This design was run with modified .lib files in place of the original ASAP7 PDK's. Gate delays, capacitances and power were changed (see the excerpt below), so these are not the results of the original ASAP7. The PDK's .lef, .gds and wire RC files are unchanged.

File: config.mk
export PLATFORM = asap7
export DESIGN_NAME = uart_tx_fifo_reader
export DESIGN_NICKNAME = d
export VERILOG_FILES = /design/src/rtl/uart_pkg.sv /design/src/rtl/baud_tick_gen.sv /design/src/rtl/uart_tx_fifo_reader.sv
export SDC_FILE = /design/constraint.sdc
export NUM_CORES = 1
export LEC_CHECK = 0
export ABC_AREA = 1
export BUFFER_PORTS_ARGS = -buffer_cell BUFx2_ASAP7_75t_R
export CAP_MARGIN = 40
export CORE_MARGIN = 0.5
export CORE_UTILIZATION = 60
export CORNER = TC
export CTS_BUF_LIST = BUFx16f_ASAP7_75t_R
export DETAILED_ROUTE_END_ITERATION = 10
export PLACE_DENSITY = 0.81
export SLEW_MARGIN = 5
export SYNTH_ARGS = -nofsm -noshare
export SYNTH_HDL_FRONTEND = slang
export SYNTH_HIERARCHICAL = 1
export SYNTH_MINIMUM_KEEP_SIZE = 0
export SYNTH_SLANG_ARGS = --single-unit
export TC_NLDM_LIB_FILES = /design/modified/asap7sc7p5t_AO_RVT_TT_nldm_211120.lib /design/modified/asap7sc7p5t_INVBUF_RVT_TT_nldm_220122.lib /design/modified/asap7sc7p5t_OA_RVT_TT_nldm_211120.lib /design/modified/asap7sc7p5t_SIMPLE_RVT_TT_nldm_211120.lib /design/modified/asap7sc7p5t_SEQ_RVT_TT_nldm_220123.lib
File: constraint.sdc
# times in ps, capacitances in fF
create_clock -name clk -period 460 [get_ports clk]
set_input_delay 69 -clock clk [delete_from_list [all_inputs] [get_ports clk]]
set_output_delay 69 -clock clk [all_outputs]
set_load 10 [all_outputs]
File: src/rtl/uart_pkg.sv
// uart_pkg: shared FSM state encoding and frame constants for the UART transmitter
package uart_pkg;
   typedef enum logic [2:0] {IDLE, START, DATA, PARITY, STOP} tx_state_e;
   localparam int DATA_BITS = 8;
endpackage

File: src/rtl/baud_tick_gen.sv
// baud_tick_gen: free-running 0..DIV-1 counter with sync clear, tick on the last count of each bit
module baud_tick_gen #(
   parameter int DIV = 10
) (
   input  logic clk,
   input  logic rst,
   input  logic clr,
   output logic tick
);
   localparam int W = DIV > 1 ? $clog2(DIV) : 1;
   logic [W-1:0] cnt;
   assign tick = cnt == W'(DIV - 1);
   always_ff @(posedge clk)
      cnt <= (rst || clr || tick) ? '0 : cnt + 1'b1;
endmodule

File: src/rtl/uart_tx_fifo_reader.sv
// uart_tx_fifo_reader: pops a show-ahead FIFO and sends each byte as 8N1 on tx; UART_TX_PARITY_EN adds an even parity bit
module uart_tx_fifo_reader
   import uart_pkg::*;
#(
   parameter int CLK_FREQ = 100_000_000,
   parameter int BAUD     = 9600
) (
   input  logic       clk,
   input  logic       rst,
   input  logic       fifo_empty,
   input  logic [7:0] fifo_rdata,
   output logic       fifo_rd,
   output logic       tx,
   output logic       tx_busy,
   output logic       tx_done
);
   localparam int DIV = CLK_FREQ / BAUD;
   localparam logic [2:0] LAST = 3'(DATA_BITS - 1);
   tx_state_e state, state_n;
   logic       tick, par, tx_n;
   logic [2:0] idx;
   logic [7:0] shift, shift_n;
`ifdef UART_TX_PARITY_EN
   localparam tx_state_e AFTER_DATA = PARITY;
   always_ff @(posedge clk)
      par <= rst ? 1'b0 : fifo_rd ? ^fifo_rdata : par;
`else
   localparam tx_state_e AFTER_DATA = STOP;
   assign par = 1'b1;
`endif
   baud_tick_gen #(.DIV(DIV)) u_baud (
      .clk (clk),
      .rst (rst),
      .clr (state == IDLE),
      .tick(tick)
   );
   always_ff @(posedge clk)
      state <= rst ? IDLE : state_n;
   always_comb begin
      state_n = state;
      unique case (state)
         IDLE:    state_n = fifo_empty ? IDLE : START;
         START:   state_n = tick ? DATA : START;
         DATA:    state_n = (tick && idx == LAST) ? AFTER_DATA : DATA;
         PARITY:  state_n = tick ? STOP : PARITY;
         STOP:    state_n = tick ? IDLE : STOP;
         default: state_n = IDLE;
      endcase
   end
   always_comb begin
      fifo_rd = state == IDLE && !fifo_empty && !rst;
      tx_busy = state != IDLE;
   end
   // tx is registered from the next-state view so the line changes on the same edge as the state
   always_comb begin
      shift_n = fifo_rd ? fifo_rdata : (state == DATA && tick) ? shift >> 1 : shift;
      tx_n    = state_n == START ? 1'b0 : state_n == DATA ? shift_n[0] : state_n == PARITY ? par : 1'b1;
   end
   always_ff @(posedge clk) begin
      if (rst) begin
         tx      <= 1'b1;
         tx_done <= 1'b0;
         idx     <= '0;
         shift   <= '0;
      end else begin
         tx      <= tx_n;
         tx_done <= state == STOP && tick;
         idx     <= state != DATA ? '0 : (tick && idx != LAST) ? idx + 1'b1 : idx;
         shift   <= shift_n;
      end
   end
endmodule

File: asap7_excerpts/config.mk
# Some lines of asap7/config.mk
# A value set with ?= is a default, which the design's own settings replace.
export DONT_USE_CELLS          = *x1p*_ASAP7* *xp*_ASAP7*
export DONT_USE_CELLS          += SDF* ICG*
export PLACE_DENSITY ?= 0.60
export MIN_ROUTING_LAYER       ?= M2
export MIN_CLK_ROUTING_LAYER   ?= M4
export MAX_ROUTING_LAYER       ?= M7
File: asap7_excerpts/tech.lef
# Some lines of asap7/lef/asap7_tech_1x_201209.lef
LAYER M1
  TYPE ROUTING ;
  DIRECTION VERTICAL ;
  PITCH 0.036 ;
  WIDTH 0.018 ;
END M1
LAYER M2
  TYPE ROUTING ;
  DIRECTION HORIZONTAL ;
  WIDTH 0.018 ;
  PITCH 0.045 0.036 ;
END M2
LAYER M3
  TYPE ROUTING ;
  DIRECTION VERTICAL ;
  PITCH 0.036 ;
  WIDTH 0.018 ;
END M3
LAYER M4
  TYPE ROUTING ;
  DIRECTION HORIZONTAL ;
  PITCH 0.048 ;
  WIDTH 0.024 ;
END M4
LAYER M5
  TYPE ROUTING ;
  DIRECTION VERTICAL ;
  PITCH 0.048 ;
  WIDTH 0.024 ;
END M5
LAYER M6
  TYPE ROUTING ;
  DIRECTION HORIZONTAL ;
  PITCH 0.064 ;
  WIDTH 0.032 ;
END M6
LAYER M7
  TYPE ROUTING ;
  DIRECTION VERTICAL ;
  PITCH 0.064 ;
  WIDTH 0.032 ;
  TYPE ROUTING ;
  DIRECTION VERTICAL ;
END M7
# Some lines of asap7/lef/asap7sc7p5t_28_R_1x_220121a.lef
SITE asap7sc7p5t
  CLASS CORE ;
  SIZE 0.054 BY 0.270 ;
END asap7sc7p5t
File: asap7_excerpts/setRC.tcl
# Some lines of asap7/setRC.tcl
# Resistance in kohm and capacitance in fF, per um of wire. Final timing uses extracted values instead.
set_layer_rc -layer M2 -resistance 4.62311E-02 -capacitance 1.84542E-01
set_layer_rc -layer M3 -resistance 3.63251E-02 -capacitance 1.53955E-01
set_layer_rc -layer M4 -resistance 2.03083E-02 -capacitance 1.89434E-01
set_layer_rc -layer M5 -resistance 1.93005E-02 -capacitance 1.71593E-01
set_layer_rc -layer M6 -resistance 1.18619E-02 -capacitance 1.76146E-01
set_layer_rc -layer M7 -resistance 1.25311E-02 -capacitance 1.47030E-01
set_wire_rc -signal -resistance 3.23151E-02 -capacitance 1.73323E-01
set_wire_rc -clock -resistance 5.13971E-02 -capacitance 1.44549E-01
File: asap7_excerpts/modified/cells.lib
/* modified .lib (not the original values) */
/* Excerpt of the modified library that the flow read. It holds, for a selection of cell families,
   the type with the most total area after synthesis of run 1. It also covers part of the worst
   setup path after layout of run 1. Delay tables are given for some arcs of that path, cut to the
   rows and columns near its slews and loads. The other tables are samples, cut to their first index
   points. Units and nominal conditions, the same in each file, are given once. Everything else is
   left out. */
/* /design/modified/asap7sc7p5t_AO_RVT_TT_nldm_211120.lib (modified) */
library (asap7sc7p5t_AO_RVT_TT_nldm_211120) {
  delay_model : table_lookup;
  capacitive_load_unit (1,ff);
  leakage_power_unit : "1pW";
  time_unit : "1ps";
  voltage_unit : "1V";
  nom_voltage : 0.7;
  lu_table_template (delay_template_7x7_x1) {
    variable_1 : input_net_transition;
    variable_2 : total_output_net_capacitance;
  }
  cell (AOI21x1_ASAP7_75t_R) {
    area : 0.11664;
    leakage_power () {
      value : 224.717;
    }
    pin (Y) {
      direction : output;
      function : "(!A1 * !B) + (!A2 * !B)";
      max_capacitance : 23.04;
      timing () {
        related_pin : "A1";
        timing_sense : negative_unate;
        timing_type : combinational;
        cell_rise (delay_template_7x7_x1) {
          index_1 ("5, 10");
          index_2 ("0.36, 0.72");
          values ( \
            "6.57919, 7.80958", \
            "7.58344, 8.80216" \
          );
        }
      }
    }
    pin (A1) {
      direction : input;
      capacitance : 0.789889;
    }
    pin (A2) {
      direction : input;
      capacitance : 0.683935;
    }
    pin (B) {
      direction : input;
      capacitance : 0.805403;
    }
  }
}
/* /design/modified/asap7sc7p5t_INVBUF_RVT_TT_nldm_220122.lib (modified) */
library (asap7sc7p5t_INVBUF_RVT_TT_nldm_211120) {
  lu_table_template (delay_template_7x7_x1) {
    variable_1 : input_net_transition;
    variable_2 : total_output_net_capacitance;
  }
  cell (BUFx2_ASAP7_75t_R) {
    area : 0.0729;
    pin (Y) {
      direction : output;
      function : "A";
      max_capacitance : 92.16;
      timing () {
        related_pin : "A";
        timing_sense : positive_unate;
        timing_type : combinational;
        cell_rise (delay_template_7x7_x1) {
          index_1 ("20, 40, 80");
          index_2 ("2.88, 5.76, 11.52");
          values ( \
            "16.3296, 20.1825, 27.5455", \
            "19.8656, 23.7587, 31.1532", \
            "24.6323, 28.5536, 35.9879" \
          );
        }
        cell_fall (delay_template_7x7_x1) {
          index_1 ("5, 10, 20");
          index_2 ("11.52, 23.04");
          values ( \
            "23.3336, 35.388", \
            "24.4268, 36.5032", \
            "26.7496, 38.8201" \
          );
        }
      }
    }
    pin (A) {
      direction : input;
      capacitance : 0.45948;
    }
  }
  cell (BUFx6f_ASAP7_75t_R) {
    area : 0.1458;
    leakage_power () {
      value : 413.365;
    }
    pin (Y) {
      direction : output;
      function : "A";
      max_capacitance : 184.32;
    }
    pin (A) {
      direction : input;
      capacitance : 1.03447;
    }
  }
  cell (INVx1_ASAP7_75t_R) {
    area : 0.04374;
    leakage_power () {
      value : 98.7365;
    }
    pin (Y) {
      direction : output;
      function : "!A";
      max_capacitance : 46.08;
    }
    pin (A) {
      direction : input;
      capacitance : 0.489743;
    }
  }
  cell (INVx3_ASAP7_75t_R) {
    area : 0.0729;
    pin (Y) {
      direction : output;
      function : "!A";
      max_capacitance : 92.16;
      timing () {
        related_pin : "A";
        timing_sense : negative_unate;
        timing_type : combinational;
        cell_rise (delay_template_7x7_x1) {
          index_1 ("20, 40");
          index_2 ("5.76, 11.52");
          values ( \
            "18.9709, 27.4006", \
            "25.7569, 35.8543" \
          );
        }
      }
    }
    pin (A) {
      direction : input;
      capacitance : 1.39582;
    }
  }
}
/* /design/modified/asap7sc7p5t_OA_RVT_TT_nldm_211120.lib (modified) */
library (asap7sc7p5t_OA_RVT_TT_nldm_211120) {
  lu_table_template (delay_template_7x7_x1) {
    variable_1 : input_net_transition;
    variable_2 : total_output_net_capacitance;
  }
  cell (OAI21x1_ASAP7_75t_R) {
    area : 0.11664;
    leakage_power () {
      value : 282.972;
    }
    pin (Y) {
      direction : output;
      function : "(!A1 * !A2) + (!B)";
      max_capacitance : 46.08;
      timing () {
        related_pin : "A1";
        timing_sense : negative_unate;
        timing_type : combinational;
        cell_rise (delay_template_7x7_x1) {
          index_1 ("5, 10");
          index_2 ("0.72, 1.44, 2.88");
          values ( \
            "6.92217, 8.83154, 12.6209", \
            "7.93856, 9.86709, 13.6804" \
          );
        }
      }
    }
    pin (A1) {
      direction : input;
      capacitance : 0.912168;
    }
    pin (A2) {
      direction : input;
      capacitance : 0.781048;
    }
    pin (B) {
      direction : input;
      capacitance : 1.02557;
    }
  }
}
/* /design/modified/asap7sc7p5t_SIMPLE_RVT_TT_nldm_211120.lib (modified) */
library (asap7sc7p5t_SIMPLE_RVT_TT_nldm_211120) {
  lu_table_template (delay_template_7x7_x1) {
    variable_1 : input_net_transition;
    variable_2 : total_output_net_capacitance;
  }
  power_lut_template (power_template_7x7_x1) {
    variable_1 : input_transition_time;
    variable_2 : total_output_net_capacitance;
  }
  cell (AND3x1_ASAP7_75t_R) {
    area : 0.08748;
    leakage_power () {
      value : 103.783;
    }
    pin (Y) {
      direction : output;
      function : "(A * B * C)";
      max_capacitance : 46.08;
      timing () {
        related_pin : "C";
        timing_sense : positive_unate;
        timing_type : combinational;
        cell_rise (delay_template_7x7_x1) {
          index_1 ("20, 40");
          index_2 ("2.88, 5.76, 11.52");
          values ( \
            "26.7982, 35.5361, 52.4548", \
            "29.085, 37.8652, 54.8028" \
          );
        }
      }
      internal_power () {
        related_pin : "C";
        rise_power (power_template_7x7_x1) {
          index_1 ("5, 10, 20");
          index_2 ("0.72, 1.44");
          values ( \
            "0.0596129, 0.0622133", \
            "0.0576526, 0.0601338", \
            "0.0547626, 0.0570138" \
          );
        }
      }
    }
    pin (A) {
      direction : input;
      capacitance : 0.454111;
    }
    pin (B) {
      direction : input;
      capacitance : 0.425822;
    }
    pin (C) {
      direction : input;
      capacitance : 0.425263;
    }
  }
  cell (NAND2x1_ASAP7_75t_R) {
    area : 0.08748;
    leakage_power () {
      value : 88.4984;
    }
    pin (Y) {
      direction : output;
      function : "(!A) + (!B)";
      max_capacitance : 46.08;
      timing () {
        related_pin : "A";
        timing_sense : negative_unate;
        timing_type : combinational;
        cell_rise (delay_template_7x7_x1) {
          index_1 ("5, 10");
          index_2 ("0.72, 1.44, 2.88");
          values ( \
            "11.8299, 15.2091, 21.8", \
            "13.7854, 17.2756, 23.8445" \
          );
        }
      }
    }
    pin (A) {
      direction : input;
      capacitance : 0.901067;
    }
    pin (B) {
      direction : input;
      capacitance : 0.901201;
    }
  }
  cell (NOR2x1_ASAP7_75t_R) {
    area : 0.08748;
    leakage_power () {
      value : 133.762;
    }
    pin (Y) {
      direction : output;
      function : "(!A * !B)";
      max_capacitance : 46.08;
      timing () {
        related_pin : "A";
        timing_sense : negative_unate;
        timing_type : combinational;
        cell_rise (delay_template_7x7_x1) {
          index_1 ("5, 10");
          index_2 ("0.72, 1.44, 2.88");
          values ( \
            "8.07165, 10.5117, 15.3186", \
            "9.37932, 11.8386, 16.6705" \
          );
        }
      }
      internal_power () {
        related_pin : "B";
        rise_power (power_template_7x7_x1) {
          index_1 ("5, 10");
          index_2 ("0.72, 1.44");
          values ( \
            "0.19843, 0.202319", \
            "0.192139, 0.198123" \
          );
        }
      }
    }
    pin (A) {
      direction : input;
      capacitance : 0.761034;
    }
    pin (B) {
      direction : input;
      capacitance : 0.773057;
    }
  }
  cell (OR3x1_ASAP7_75t_R) {
    area : 0.08748;
    leakage_power () {
      value : 161.022;
    }
    pin (Y) {
      direction : output;
      function : "(A) + (B) + (C)";
      max_capacitance : 46.08;
      timing () {
        related_pin : "A";
        timing_sense : positive_unate;
        timing_type : combinational;
        cell_rise (delay_template_7x7_x1) {
          index_1 ("5, 10, 20");
          index_2 ("0.72, 1.44, 2.88");
          values ( \
            "12.5064, 15.3831, 20.8499", \
            "14.0816, 16.9528, 22.4282", \
            "16.7841, 19.6623, 25.1437" \
          );
        }
      }
    }
    pin (A) {
      direction : input;
      capacitance : 0.615169;
    }
    pin (B) {
      direction : input;
      capacitance : 0.575184;
    }
    pin (C) {
      direction : input;
      capacitance : 0.575482;
    }
  }
  cell (XOR2x2_ASAP7_75t_R) {
    area : 0.16038;
    leakage_power () {
      value : 320.655;
    }
    pin (Y) {
      direction : output;
      function : "(A * !B) + (!A * B)";
      max_capacitance : 92.16;
      timing () {
        related_pin : "A";
        timing_sense : positive_unate;
        timing_type : combinational;
        when : "!B";
        cell_rise (delay_template_7x7_x1) {
          index_1 ("5, 10");
          index_2 ("1.44, 2.88, 5.76");
          values ( \
            "21.9495, 25.672, 32.0518", \
            "23.0989, 26.8189, 33.1986" \
          );
        }
      }
    }
    pin (A) {
      direction : input;
      capacitance : 0.985296;
    }
    pin (B) {
      direction : input;
      capacitance : 1.04007;
    }
  }
}
/* /design/modified/asap7sc7p5t_SEQ_RVT_TT_nldm_220123.lib (modified) */
library (asap7sc7p5t_SEQ_RVT_TT_nldm_220123) {
  lu_table_template (delay_template_7x7) {
    variable_1 : input_net_transition;
    variable_2 : total_output_net_capacitance;
  }
  power_lut_template (passive_power_template_7x1) {
    variable_1 : input_transition_time;
  }
  cell (DFFHQNx1_ASAP7_75t_R) {
    area : 0.2916;
    leakage_power () {
      value : 337.713;
    }
    pin (QN) {
      direction : output;
      function : "IQN";
      max_capacitance : 46.08;
      timing () {
        related_pin : "CLK";
        timing_sense : non_unate;
        timing_type : rising_edge;
        cell_rise (delay_template_7x7) {
          index_1 ("5, 10, 20");
          index_2 ("0.72, 1.44");
          values ( \
            "36.1019, 39.854", \
            "37.4307, 41.1871", \
            "39.9396, 43.697" \
          );
        }
      }
    }
    pin (CLK) {
      direction : input;
      capacitance : 0.384536;
      internal_power () {
        when : "(!D * !QN)";
        fall_power (passive_power_template_7x1) {
          index_1 ("5, 10");
          values ( \
            "0.568099, 0.564701" \
          );
        }
      }
    }
    pin (D) {
      direction : input;
      capacitance : 0.452646;
    }
    ff (IQN,IQNN) {
      clocked_on : "CLK";
      next_state : "!D";
    }
  }
}
# results with the modified .lib
# Use of the excerpt's cells after synthesis of run 1
[synth_cells_by_type]
columns = ["cell", "count", "total_area_um2"]
rows = [
  ["DFFHQNx1", 30, 8.748],
  ["NOR2x1", 20, 1.750],
  ["AND3x1", 18, 1.575],
  ["INVx1", 35, 1.531],
  ["AOI21x1", 13, 1.516],
  ["OAI21x1", 11, 1.283],
  ["NAND2x1", 10, 0.875],
  ["BUFx6f", 4, 0.583],
  ["BUFx2", 3, 0.219],
  ["INVx3", 3, 0.219],
  ["OR3x1", 2, 0.175],
  ["XOR2x2", 1, 0.160],
  ["types not in the excerpt (14)", 58, 6.430],
  ["all cells", 208, 25.063],
]

# Worst setup path after layout of run 1, arc by arc
# Loads are pin plus wire capacitance. Wire resistance can move a delay away from a plain table lookup.
[layout_path_start]
path_kind = "input -> output"
input_arrival_ps = 69.0
[layout_path_arcs]
columns = ["cell", "pins", "edges", "wire_delay_in_ps", "input_transition_ps", "fanout", "load_fF", "cell_delay_ps"]
rows = [
  ["BUFx2", "A->Y", "fall->fall", 0.0, 0.1, 11, 11.54, 21.0],
  ["INVx3", "A->Y", "fall->rise", 1.9, 30.6, 8, 5.93, 22.6],
  ["AND3x1", "C->Y", "rise->rise", 0.2, 27.7, 7, 6.34, 37.9],
  ["BUFx2", "A->Y", "rise->rise", 0.5, 46.4, 1, 10.16, 29.6],
]
[layout_capture]
arrival_time_ps = 183.8
t_required_ps = 391.0
setup_slack_ps = 207.2

# results with the modified .lib
==> results of run 1 <==
## final cells by class
type                       instances  area share (%)
multi-input combinational        125            46.9
sequential                        30            31.0
inverter                          44            7.44
clock buffer                       5            5.68
tap                               46            4.75
timing repair buffer              14            3.62
clock inverter                     3           0.568
## through the flow
step / area [sq um] / hold slack, ps
after floorplan: 25.1 / 42.8
after global placement: 26.4 / 44.2
after detailed placement: 26.4 / 45.0
after CTS: 28.2 / 45.3
after global routing: 28.2 / 48.7
final: 28.2 / 45.9
## final timing paths
kind / from / endpoint / slack, ps / cells past startpoint
worst min register to register: idx[0]$_SDFFE_PP0P_ / idx[0]$_SDFFE_PP0P_ / 46 / 1
worst max register to register: u_baud/cnt[0]$_SDFF_PP0_ / shift[5]$_SDFFE_PP0P_ / 229 / 9
worst min-delay path: idx[0]$_SDFFE_PP0P_ / idx[0]$_SDFFE_PP0P_ / 46 / 1
worst max-delay path: rst / fifo_rd / 207 / 4
## worst max-delay path, cell delays in order
cell	delay, ps
BUFx2	21
INVx3	23
AND3x1	38
BUFx2	30
## layer usage
layer  share of wire (%)  wire length, um  up-vias  track usage (%)
M7                     0                0        -                0
M6                     0                0        0                0
M5                   3.0               11        0             3.42
M4                   5.9               22       15             3.62
M3                    51              190       56             18.6
M2                    40              147      875             19.8
M1                     -                -      686                -
## power breakdown
part	leakage (nW)	total (W)	internal [W]	switching (W)
clock network	2.83	0.0000769	0.0000473	0.0000296
logic	24.1	0.0000129	0.00000367	0.00000916
registers	9.72	0.0000816	0.0000805	0.00000107
total	36.7	0.000171	0.000132	0.0000398
## kinds of logic after synthesis
logic type / share of synthesized area (%)
and+or+nand+nor: 32.6
buffers and inverters: 12.3
AOI/OAI and AO/OA: 19.6
xor gates and xnor gates: 0.640
DFF: 34.9
## cell usage in the layout, fill, tap and decap left out, types with 2 or more instances in the layout
master,Yosys,final
NAND2x1,10,10
BUFx16f,0,5
OA211x2,2,2
BUFx2,3,14
INVx3,3,3
AND3x1,18,18
AOI21x1,13,13
OR3x1,2,2
AND2x2,14,14
OA21x2,4,4
INVx2,6,8
NOR2x2,3,3
NOR2x1,20,20
DFFHQNx1,30,30
AND3x4,5,5
INVx1,35,36
AND4x1,8,8
OAI21x1,11,11
AO21x1,5,5
AOI22x1,5,5
## flip-flops by register name, summed over array words and instances (netlist names)
signal,cells
idx,3
u_baud/cnt,14
shift,8
tx_done,1
state,3
tx,1
==> reports/qor.csv, run 1 <==
stage,metric,value,unit
logic_synthesis,Gate Count Post-Synth,208,
logic_synthesis,Synth Warn #,33,
timing,Final Slew Violations,0,
clock_network,Num CTS Buffers,5,
placement,placed insts,259,
clock_network,H-tree Lvls,2,
global_route,via count of the first global-routing pass,1621,
clock_network,Post-CTS Repair Setup Buffers,0,
clock_network,later-pin clock latency in the skew report,24,ps
logic_synthesis,top_reg_cell synth,DFFHQNx1,
layout,Sequential Area,8.75,sq um
logic_synthesis,synth cell count leaders,"INVx1 (35), DFFHQNx1 (30), NOR2x1 (20)",
routing,Vias per Instance,6.11,
clock_network,CTS resizes,0,
logic_synthesis,top area cells in the synthesized netlist,"DFFHQNx1 (35%), NOR2x1 (7.0%), AND3x1 (6.3%), INVx1 (6.1%), AOI21x1 (6.1%)",
clock_network,Root Buffer,BUFx16f,
setup_path,CP max FO,11,
layout,Layout area overhead,12.6,%
global_route,gr usage total,9.27,%
timing,period utilisation layout,55.0,%
placement,DP Wirelength,287,um
layout,FILL cells,198,
routing,Final ANT Viol Nets,0,
die,io pins,15,
routing,DRT iter0 DRCs,37,
clock_network,Clock transition at path regs,5,ps
logic_synthesis,Yosys cell types,26,
status,status,"finished, final reports clean",
routing,DR WL/cell,1.39,um
power,P_leak,36.7,nW
layout,share of cells above drive strength 1,27.6,%
die,initial cell density of the core,63.3,%
placement,RePlAce Congestion,0.514,
timing,fmax,3960,MHz
routing,total number of vias,1632,
setup_path,Worst Path Required,391,ps
timing,setup violators final,0,
layout,antenna cells,0,
timing,Setup TNS,0,ps
timing,Fin. Hold Viols,0,
logic_synthesis,most frequent cell after synthesis,INVx1,
clock_network,Hold Buf Count CTS,0,
die,row count,23,
die,core box area,39.6,sq um
logic_synthesis,Synth top area share,34.9,%
power,pwr dens,6070,nW/um^2
placement,PortBufs,14,
timing,clk_skew,1.49,ps
clock_network,CTS Sinks,30,
timing,RSZ-0062 raised after global routing,false,
timing,worst relative slew slack,68.8,%
routing,DR pass1 iterations,2,
timing,worst-margin pin slew,99.8,ps
logic_synthesis,Syn Nets,219,
die,Die Width,7.46,um
setup_path,CP arrival,184,ps
die,Die Span Y,7.46,um
logic_synthesis,Syn Area/Cell,0.120,sq um
setup_path,Startpoint Class,primary input,
logic_synthesis,Yosys top cell by area,DFFHQNx1,
timing,Final WS setup,207,ps
die,total die area,55.7,sq um
timing,min cycle time layout,253,ps
setup_path,Crit. End Element,output pin,
power,VDD IR max,2.14,mV
routing,DR DRC count,0,
clock_network,CTS tree,built,
global_route,pin count of the biggest net entering global routing,14,
logic_synthesis,ys async rst share,0,%
setup_path,kind of critical path,in -> out,
logic_synthesis,post-synthesis sequential area ratio,34.9,%
layout,fin nets,231,
logic_synthesis,Syn Std Cell Area,25.1,sq um
placement,worst slack at placement,209,ps
routing,Total Wirelength,372,um
layout,area of the multi-input gates,13.2,sq um
flow_run,Max Cap Viol,0,
clock_network,CTS Buffer Depth,2,
layout,final core occ,71.3,%
logic_synthesis,Seq cells post-synth,30,
layout,fin cells,267,
global_route,global-route wire length before repair,658,um
worst_hold_path,Hold WC Path Type,reg -> reg,
global_route,grt total ovfl,0,
power,total power,0.000171,W
Note: power is estimated with default switching activity, not from simulation.
==> inputs of run 2 (changes only) <==
- CORE_UTILIZATION: 60 -> 54
- PLACE_DENSITY: 0.81 -> 0.78
- clock period: 460 -> 226 ps (I/O delays scaled with it)
# results with the modified .lib
==> reports/qor.csv, run 2 (same netlist as run 1, synthesis figures left out) <==
stage,metric,value,unit,change
die,initial cell density of the core,55.0,%,-8.3 points
clock_network,CTS tree,built,,
power,pwr dens,11900,nW/um^2,+96%
routing,DRT iter0 DRCs,28,,-24%
power,P_sw,0.0000760,W,+91%
timing,worst relative slew slack,82.9,%,+14 points
global_route,grt total ovfl,0,,unchanged
placement,DP Wirelength,262,um,-8.7%
setup_path,Reg-to-Reg End,shift[5]$_SDFFE_PP0P_,,
setup_path,FF-to-FF setup slack,17,ps,-212 ps
global_route,gr usage total,8.15,%,-1.1 points
clock_network,Clock transition at path regs,6,ps,about the same
power,Comb power frac,7.6,%,about the same
routing,M4 wire length,23,um,+4.5%
layout,Biggest register,u_baud/cnt,,
layout,Largest regs,"u_baud/cnt (14), shift (8)",,
setup_path,CP arrival,176,ps,-8 ps
layout,fin nets,236,,+2.2%
setup_path,crit path max-delay cell type,DFFHQNx1,,
clock_network,Hold Buf Count CTS,0,,unchanged
status,status,"finished, final reports clean",,
setup_path,Worst Path Required,192,ps,-199 ps
timing,RSZ-0062 raised after global routing,false,,
layout,share of cells above drive strength 1,28.4,%,+0.84 points
clock_network,CTS Sinks,30,,unchanged
die,Die Width,7.81,um,+4.7%
flow_run,Max Cap Viol,0,,unchanged
layout,"most common cell after layout, fill and taps aside",INVx1,,
routing,M3 WL post-DR,159,um,-16%
layout,fin area,28.7,sq um,+1.7%
clock_network,Num CTS Buffers,5,,unchanged
timing,period utilisation layout,93.0,%,
clock_network,H-tree Lvls,2,,unchanged
worst_hold_path,Hold WC Path Type,in -> reg,,
timing,fmax,4760,MHz,
power,sequential share of power,48.5,%,+0.9 points
routing,DR pass1 iterations,3,,+1
setup_path,R2R Path Start,u_baud/cnt[0]$_SDFF_PP0_,,
setup_path,WP buf/inv,1,,-2
setup_path,r2r worst-path depth,9,,unchanged
setup_path,Crit. End Element,output pin,,
routing,DR WL/cell,1.23,um,-12%
placement,RePlAce Congestion,0.481,,-6.4%
timing,worst-margin pin slew,54.8,ps,-45.0 ps
power,Pint,0.000266,W,+100%
routing,total number of vias,1589,,-2.6%
power,Net Sw Frac,22.2,%,-1.1 points
setup_path,Startpoint Class,register,,
global_route,pin count of the biggest net entering global routing,12,,-2
setup_path,CP max FO,7,,-4
clock_network,Post-CTS Repair Setup Buffers,0,,unchanged
placement,"Cell Area, Placed",27.0,sq um,+2.1%
die,core box area,45.6,sq um,+15%
setup_path,Crit path max-delay family,simple AND/OR/NAND/NOR gates,,
layout,Layout area overhead,14.5,%,
routing,Final ANT Viol Nets,0,,unchanged
clock_network,CTS Buffer Depth,2,,unchanged
routing,M2 wire length,146,um,-0.68%
die,Die Span Y,7.81,um,+4.7%
die,io pins,15,,unchanged
clock_network,later-pin clock latency in the skew report,24,ps,about the same
timing,setup violators final,0,,unchanged
setup_path,kind of critical path,reg -> out,,
layout,max FFs per register,14,,unchanged
setup_path,CP max stage delay,51,ps,+13 ps
global_route,via count of the first global-routing pass,1483,,-8.5%
routing,Total Wirelength,339,um,-8.9%
clock_network,Root Buffer,BUFx16f,,
timing,Fin. Hold Viols,0,,unchanged
layout,"commonest cells after routing, fill and taps aside","INVx1 (37), DFFHQNx1 (30), NOR2x1 (20), AND3x1 (18)",,
routing,Vias per Instance,5.78,,-5.5%
setup_path,CP Launch Point,state[2]$_SDFF_PP0_,,
power,VDD IR max,3.29,mV,+53%
setup_path,cell mode on critical path,AND3x1,,
worst_hold_path,Worst Hold Launch,fifo_rdata[3],,
placement,PortBufs,14,,unchanged
power,P_leak,37.5,nW,+2.3%
global_route,global-route wire length before repair,615,um,-6.5%
setup_path,"critical path, cell by cell",AND3x1 > AND3x1 > BUFx2,,
timing,clk_skew,1.76,ps,+0.269 ps
layout,antenna cells,0,,unchanged
routing,DR DRC count,0,,unchanged
timing,Final Slew Violations,0,,unchanged
timing,min cycle time layout,210,ps,
die,total die area,61.0,sq um,+9.6%
die,row count,25,,+8.7%
setup_path,number of cells on the critical path,3,,-1
setup_path,CP Capture Point,fifo_rd,,
power,power share of the clock group,43.9,%,-1.0 points
clock_network,CTS resizes,0,,unchanged
timing,hold slack,24.3,ps,-21.6 ps
timing,Setup TNS,0,ps,unchanged
[run 2: changes by cell type in the layout (fill, tap and decap cells not counted), sizes merged]
cell  delta
BUF      +5
INV      -1
[run 2: power by group through the flow]
stage | logic [W] | clock network (W) | registers [W]
3_3_place_gp | 0.0000261 | 0 | 0.000168
4_1_cts | 0.0000263 | 0.000152 | 0.000166
3_5_place_dp | 0.0000262 | 0 | 0.000168
2_1_floorplan | 0.0000233 | 0 | 0.000168
5_1_grt | 0.0000277 | 0.000158 | 0.000166
6_report | 0.0000261 | 0.000150 | 0.000166
[run 2: cell type report]
type                       instances  area (sq um)
multi-input combinational        125          13.2
clock buffer                       5          1.60
inverter                          44          2.10
fill                             241          16.9
sequential                        30          8.75
clock inverter                     2        0.0875
tap                               50          1.46
timing repair buffer              19          1.46
[run 2: worst min path at each step]
stage                     slack, ps  cells after the start                    end
after floorplan                  37                      2  shift[1]$_SDFFE_PP0P_
after global placement           45                      1    idx[0]$_SDFFE_PP0P_
after detailed placement         45                      1    idx[0]$_SDFFE_PP0P_
after CTS                        24                      3  shift[3]$_SDFFE_PP0P_
after global routing             24                      3  shift[4]$_SDFFE_PP0P_
final                            24                      3  shift[3]$_SDFFE_PP0P_
[run 2: tightest hold or removal path, cell delays in order]
cell	delay (ps)
BUFx2	10
AOI22x1	6
AOI21x1	6
[run 2: stage by stage]
| stage | setup slack, ps | std cells | power (W) | util (%) |
|---|---|---|---|---|
| 3_5_place_dp | 18.6 | 268 | 0.000194 | 59.3 |
| 2_1_floorplan | 22.0 | 208 | 0.000191 | - |
| 4_1_cts | 17.6 | 275 | 0.000345 | 63.0 |
| 5_1_grt | 7.25 | 275 | 0.000352 | 63.0 |
| 3_3_place_gp | 21.8 | 268 | 0.000194 | 59.3 |
| 6_report | 15.8 | 275 | 0.000342 | 63.0 |
[run 2: routing by layer]
metal  part of all wire, %  GRT usage (%)  vias to the layer above
M1                       -              -                      695
M2                      43           19.0                      831
M3                      47           14.7                       47
M4                     6.8           3.37                       16
M5                     2.7           2.87                        0
M6                       0              0                        0
M7                       0              0                        -
==> inputs of run 3 (changes only) <==
- CORE_ASPECT_RATIO: not set -> 0.6
# results with the modified .lib
==> reports/qor.csv, run 3 (same netlist as run 1, synthesis figures left out) <==
stage,metric,value,unit,change
setup_path,CP max FO,8,,+1
flow_run,Max Cap Viol,0,,unchanged
layout,share of cells above drive strength 1,29.5,%,+1.1 points
power,power share of the clock group,44.6,%,+0.7 points
setup_path,crit path max-delay cell type,DFFHQNx1,,
die,core box area,44.9,sq um,-1.5%
timing,worst-margin pin slew,56.0,ps,+1.14 ps
setup_path,Crit. End Element,register,,
die,total die area,61.5,sq um,+0.75%
status,status,"finished, final reports clean",,
layout,Largest regs,"u_baud/cnt (14), shift (8)",,
clock_network,Num CTS Buffers,5,,unchanged
clock_network,CTS tree,built,,
layout,Layout area overhead,13.7,%,
worst_hold_path,WHS Path Cells,3,,unchanged
timing,worst relative slew slack,82.5,%,-0.36 points
timing,period utilisation layout,93.3,%,+0.34 points
worst_hold_path,Hold WC Path Type,in -> reg,,
timing,Final Slew Violations,0,,unchanged
routing,Vias per Instance,6.17,,+6.8%
clock_network,CTS resizes,0,,unchanged
layout,"most common cell after layout, fill and taps aside",INVx1,,
timing,Setup TNS,0,ps,unchanged
clock_network,H-tree Lvls,2,,unchanged
clock_network,CTS Buffer Depth,2,,unchanged
power,P_sw,0.0000801,W,+5.5%
setup_path,CP max stage delay,47,ps,-4 ps
power,Comb power frac,7.7,%,about the same
clock_network,Clock transition at path regs,6,ps,about the same
routing,Total Wirelength,382,um,+13%
clock_network,Hold Buf Count CTS,0,,unchanged
clock_network,Root Buffer,BUFx16f,,
timing,min cycle time layout,211,ps,+0.760 ps
placement,PortBufs,14,,unchanged
layout,fin nets,237,,+0.42%
routing,DR DRC count,0,,unchanged
worst_hold_path,Hold Crit Endpoint,shift[1]$_SDFFE_PP0P_,,
worst_hold_path,Worst Hold Launch,fifo_rdata[1],,
timing,setup violators final,0,,unchanged
routing,Final ANT Viol Nets,0,,unchanged
power,VDD IR max,4.08,mV,+24%
setup_path,"critical path, cell by cell",NOR2x2 > NAND2x2 > NOR2x1 > AND2x2 > AND4x1 > AOI21x1 > AND2x2 > OAI21x1 > INVx2,,
clock_network,CTS Sinks,30,,unchanged
power,Net Sw Frac,23.0,%,+0.82 points
layout,Biggest register,u_baud/cnt,,
power,pwr dens,12200,nW/um^2,+2.4%
global_route,global-route wire length before repair,665,um,+8.1%
setup_path,R2R Path Start,u_baud/cnt[0]$_SDFF_PP0_,,
power,P_leak,37.8,nW,+0.77%
layout,max FFs per register,14,,unchanged
global_route,pin count of the biggest net entering global routing,12,,unchanged
routing,DR WL/cell,1.44,um,+17%
routing,DR pass1 iterations,2,,-1
layout,antenna cells,0,,unchanged
power,Pint,0.000268,W,+0.63%
placement,DP Wirelength,303,um,+16%
die,io pins,15,,unchanged
setup_path,kind of critical path,reg -> reg,,
setup_path,Reg-to-Reg End,shift[5]$_SDFFE_PP0P_,,
global_route,via count of the first global-routing pass,1568,,+5.7%
timing,fmax,4740,MHz,-0.36%
setup_path,Startpoint Class,register,,
placement,RePlAce Congestion,0.515,,+7.1%
timing,clk_skew,1.18,ps,-0.576 ps
layout,"commonest cells after routing, fill and taps aside","INVx1 (36), DFFHQNx1 (30), NOR2x1 (20), AND3x1 (18)",,
die,initial cell density of the core,55.8,%,+0.84 points
global_route,gr usage total,8.50,%,+0.35 points
setup_path,FF-to-FF setup slack,15,ps,-2 ps
setup_path,cell mode on critical path,AND2x2,,
setup_path,CP arrival,225,ps,+49 ps
routing,DRT iter0 DRCs,18,,-36%
layout,fin cells,265,,-3.6%
die,row count,19,,-24%
global_route,grt total ovfl,0,,unchanged
die,Die Width,9.80,um,+25%
clock_network,Post-CTS Repair Setup Buffers,0,,unchanged
placement,placed insts,257,,-4.1%
routing,total number of vias,1636,,+3.0%
setup_path,r2r worst-path depth,9,,unchanged
power,sequential share of power,47.7,%,-0.8 points
setup_path,Worst Path Required,240,ps,+48 ps
timing,Fin. Hold Viols,0,,unchanged
timing,RSZ-0062 raised after global routing,false,,
die,Die Span Y,6.28,um,-20%
clock_network,later-pin clock latency in the skew report,24,ps,about the same
run 3: cell count changes in the layout (fill, tap and decap cells not counted):
| cell | before | now |
|---|---|---|
| BUFx3 | 5 | 6 |
| INVx2 | 6 | 8 |
| INVx1 | 37 | 36 |
run 3: worst max path at each step:
stage,start,end,slack [ps],cells past startpoint
after detailed placement,u_baud/cnt[0]$_SDFF_PP0_,shift[5]$_SDFFE_PP0P_,17,9
after floorplan,u_baud/cnt[0]$_SDFF_PP0_,shift[5]$_SDFFE_PP0P_,22,10
after CTS,u_baud/cnt[0]$_SDFF_PP0_,shift[5]$_SDFFE_PP0P_,15,9
after global routing,u_baud/cnt[0]$_SDFF_PP0_,shift[5]$_SDFFE_PP0P_,5,9
after global placement,u_baud/cnt[0]$_SDFF_PP0_,shift[5]$_SDFFE_PP0P_,22,9
final,u_baud/cnt[0]$_SDFF_PP0_,shift[5]$_SDFFE_PP0P_,15,9
run 3: final cells by class:
| class | count | area [sq um] |
|---|---|---|
| fill | 236 | 16.4 |
| tap | 38 | 1.11 |
| clock inverter | 3 | 0.160 |
| inverter | 44 | 2.10 |
| clock buffer | 5 | 1.60 |
| multi-input combinational | 125 | 13.2 |
| sequential | 30 | 8.75 |
| timing repair buffer | 20 | 1.55 |
run 3: metrics by stage:
step	util (%)	worst slack [ps]	area, sq um	hold WS, ps	power [W]
6_report	63.5	15.1	28.5	23.4	0.000348
5_1_grt	63.5	5.40	28.5	24.8	0.000358
4_1_cts	63.5	15.4	28.5	23.5	0.000350
3_5_place_dp	59.6	17.0	26.7	45.4	0.000195
3_3_place_gp	59.6	22.1	26.7	45.4	0.000195
2_1_floorplan	-	22.0	25.1	37.2	0.000191
run 3: routing by layer:
layer  vias to the layer above  wire length, um  global-route usage (%)  share of wire [%]
M7                           -                0                       0                  0
M6                           0                0                       0                  0
M5                           0                9                    3.21                2.4
M4                          21               34                    2.80                8.9
M3                          84              154                    13.0                 40
M2                         833              183                    23.3                 48
M1                         698                -                       -                  -
run 3: power groups by stage:
stage | clock network (W) | registers [W] | logic, W
4_1_cts | 0.000157 | 0.000166 | 0.0000268
6_report | 0.000155 | 0.000166 | 0.0000267
2_1_floorplan | 0 | 0.000168 | 0.0000233
3_3_place_gp | 0 | 0.000168 | 0.0000265
5_1_grt | 0.000163 | 0.000166 | 0.0000283
3_5_place_dp | 0 | 0.000168 | 0.0000267
run 3: worst max-delay path: cells and delay by family (launching register included):
| family | cells | cell delay (ps) |
|---|---|---|
| AOI/OAI and AO/OA | 2 | 34 |
| and+or+nand+nor | 6 | 111 |
| buffers and inverters | 1 | 7 |
| DFF | 1 | 47 |
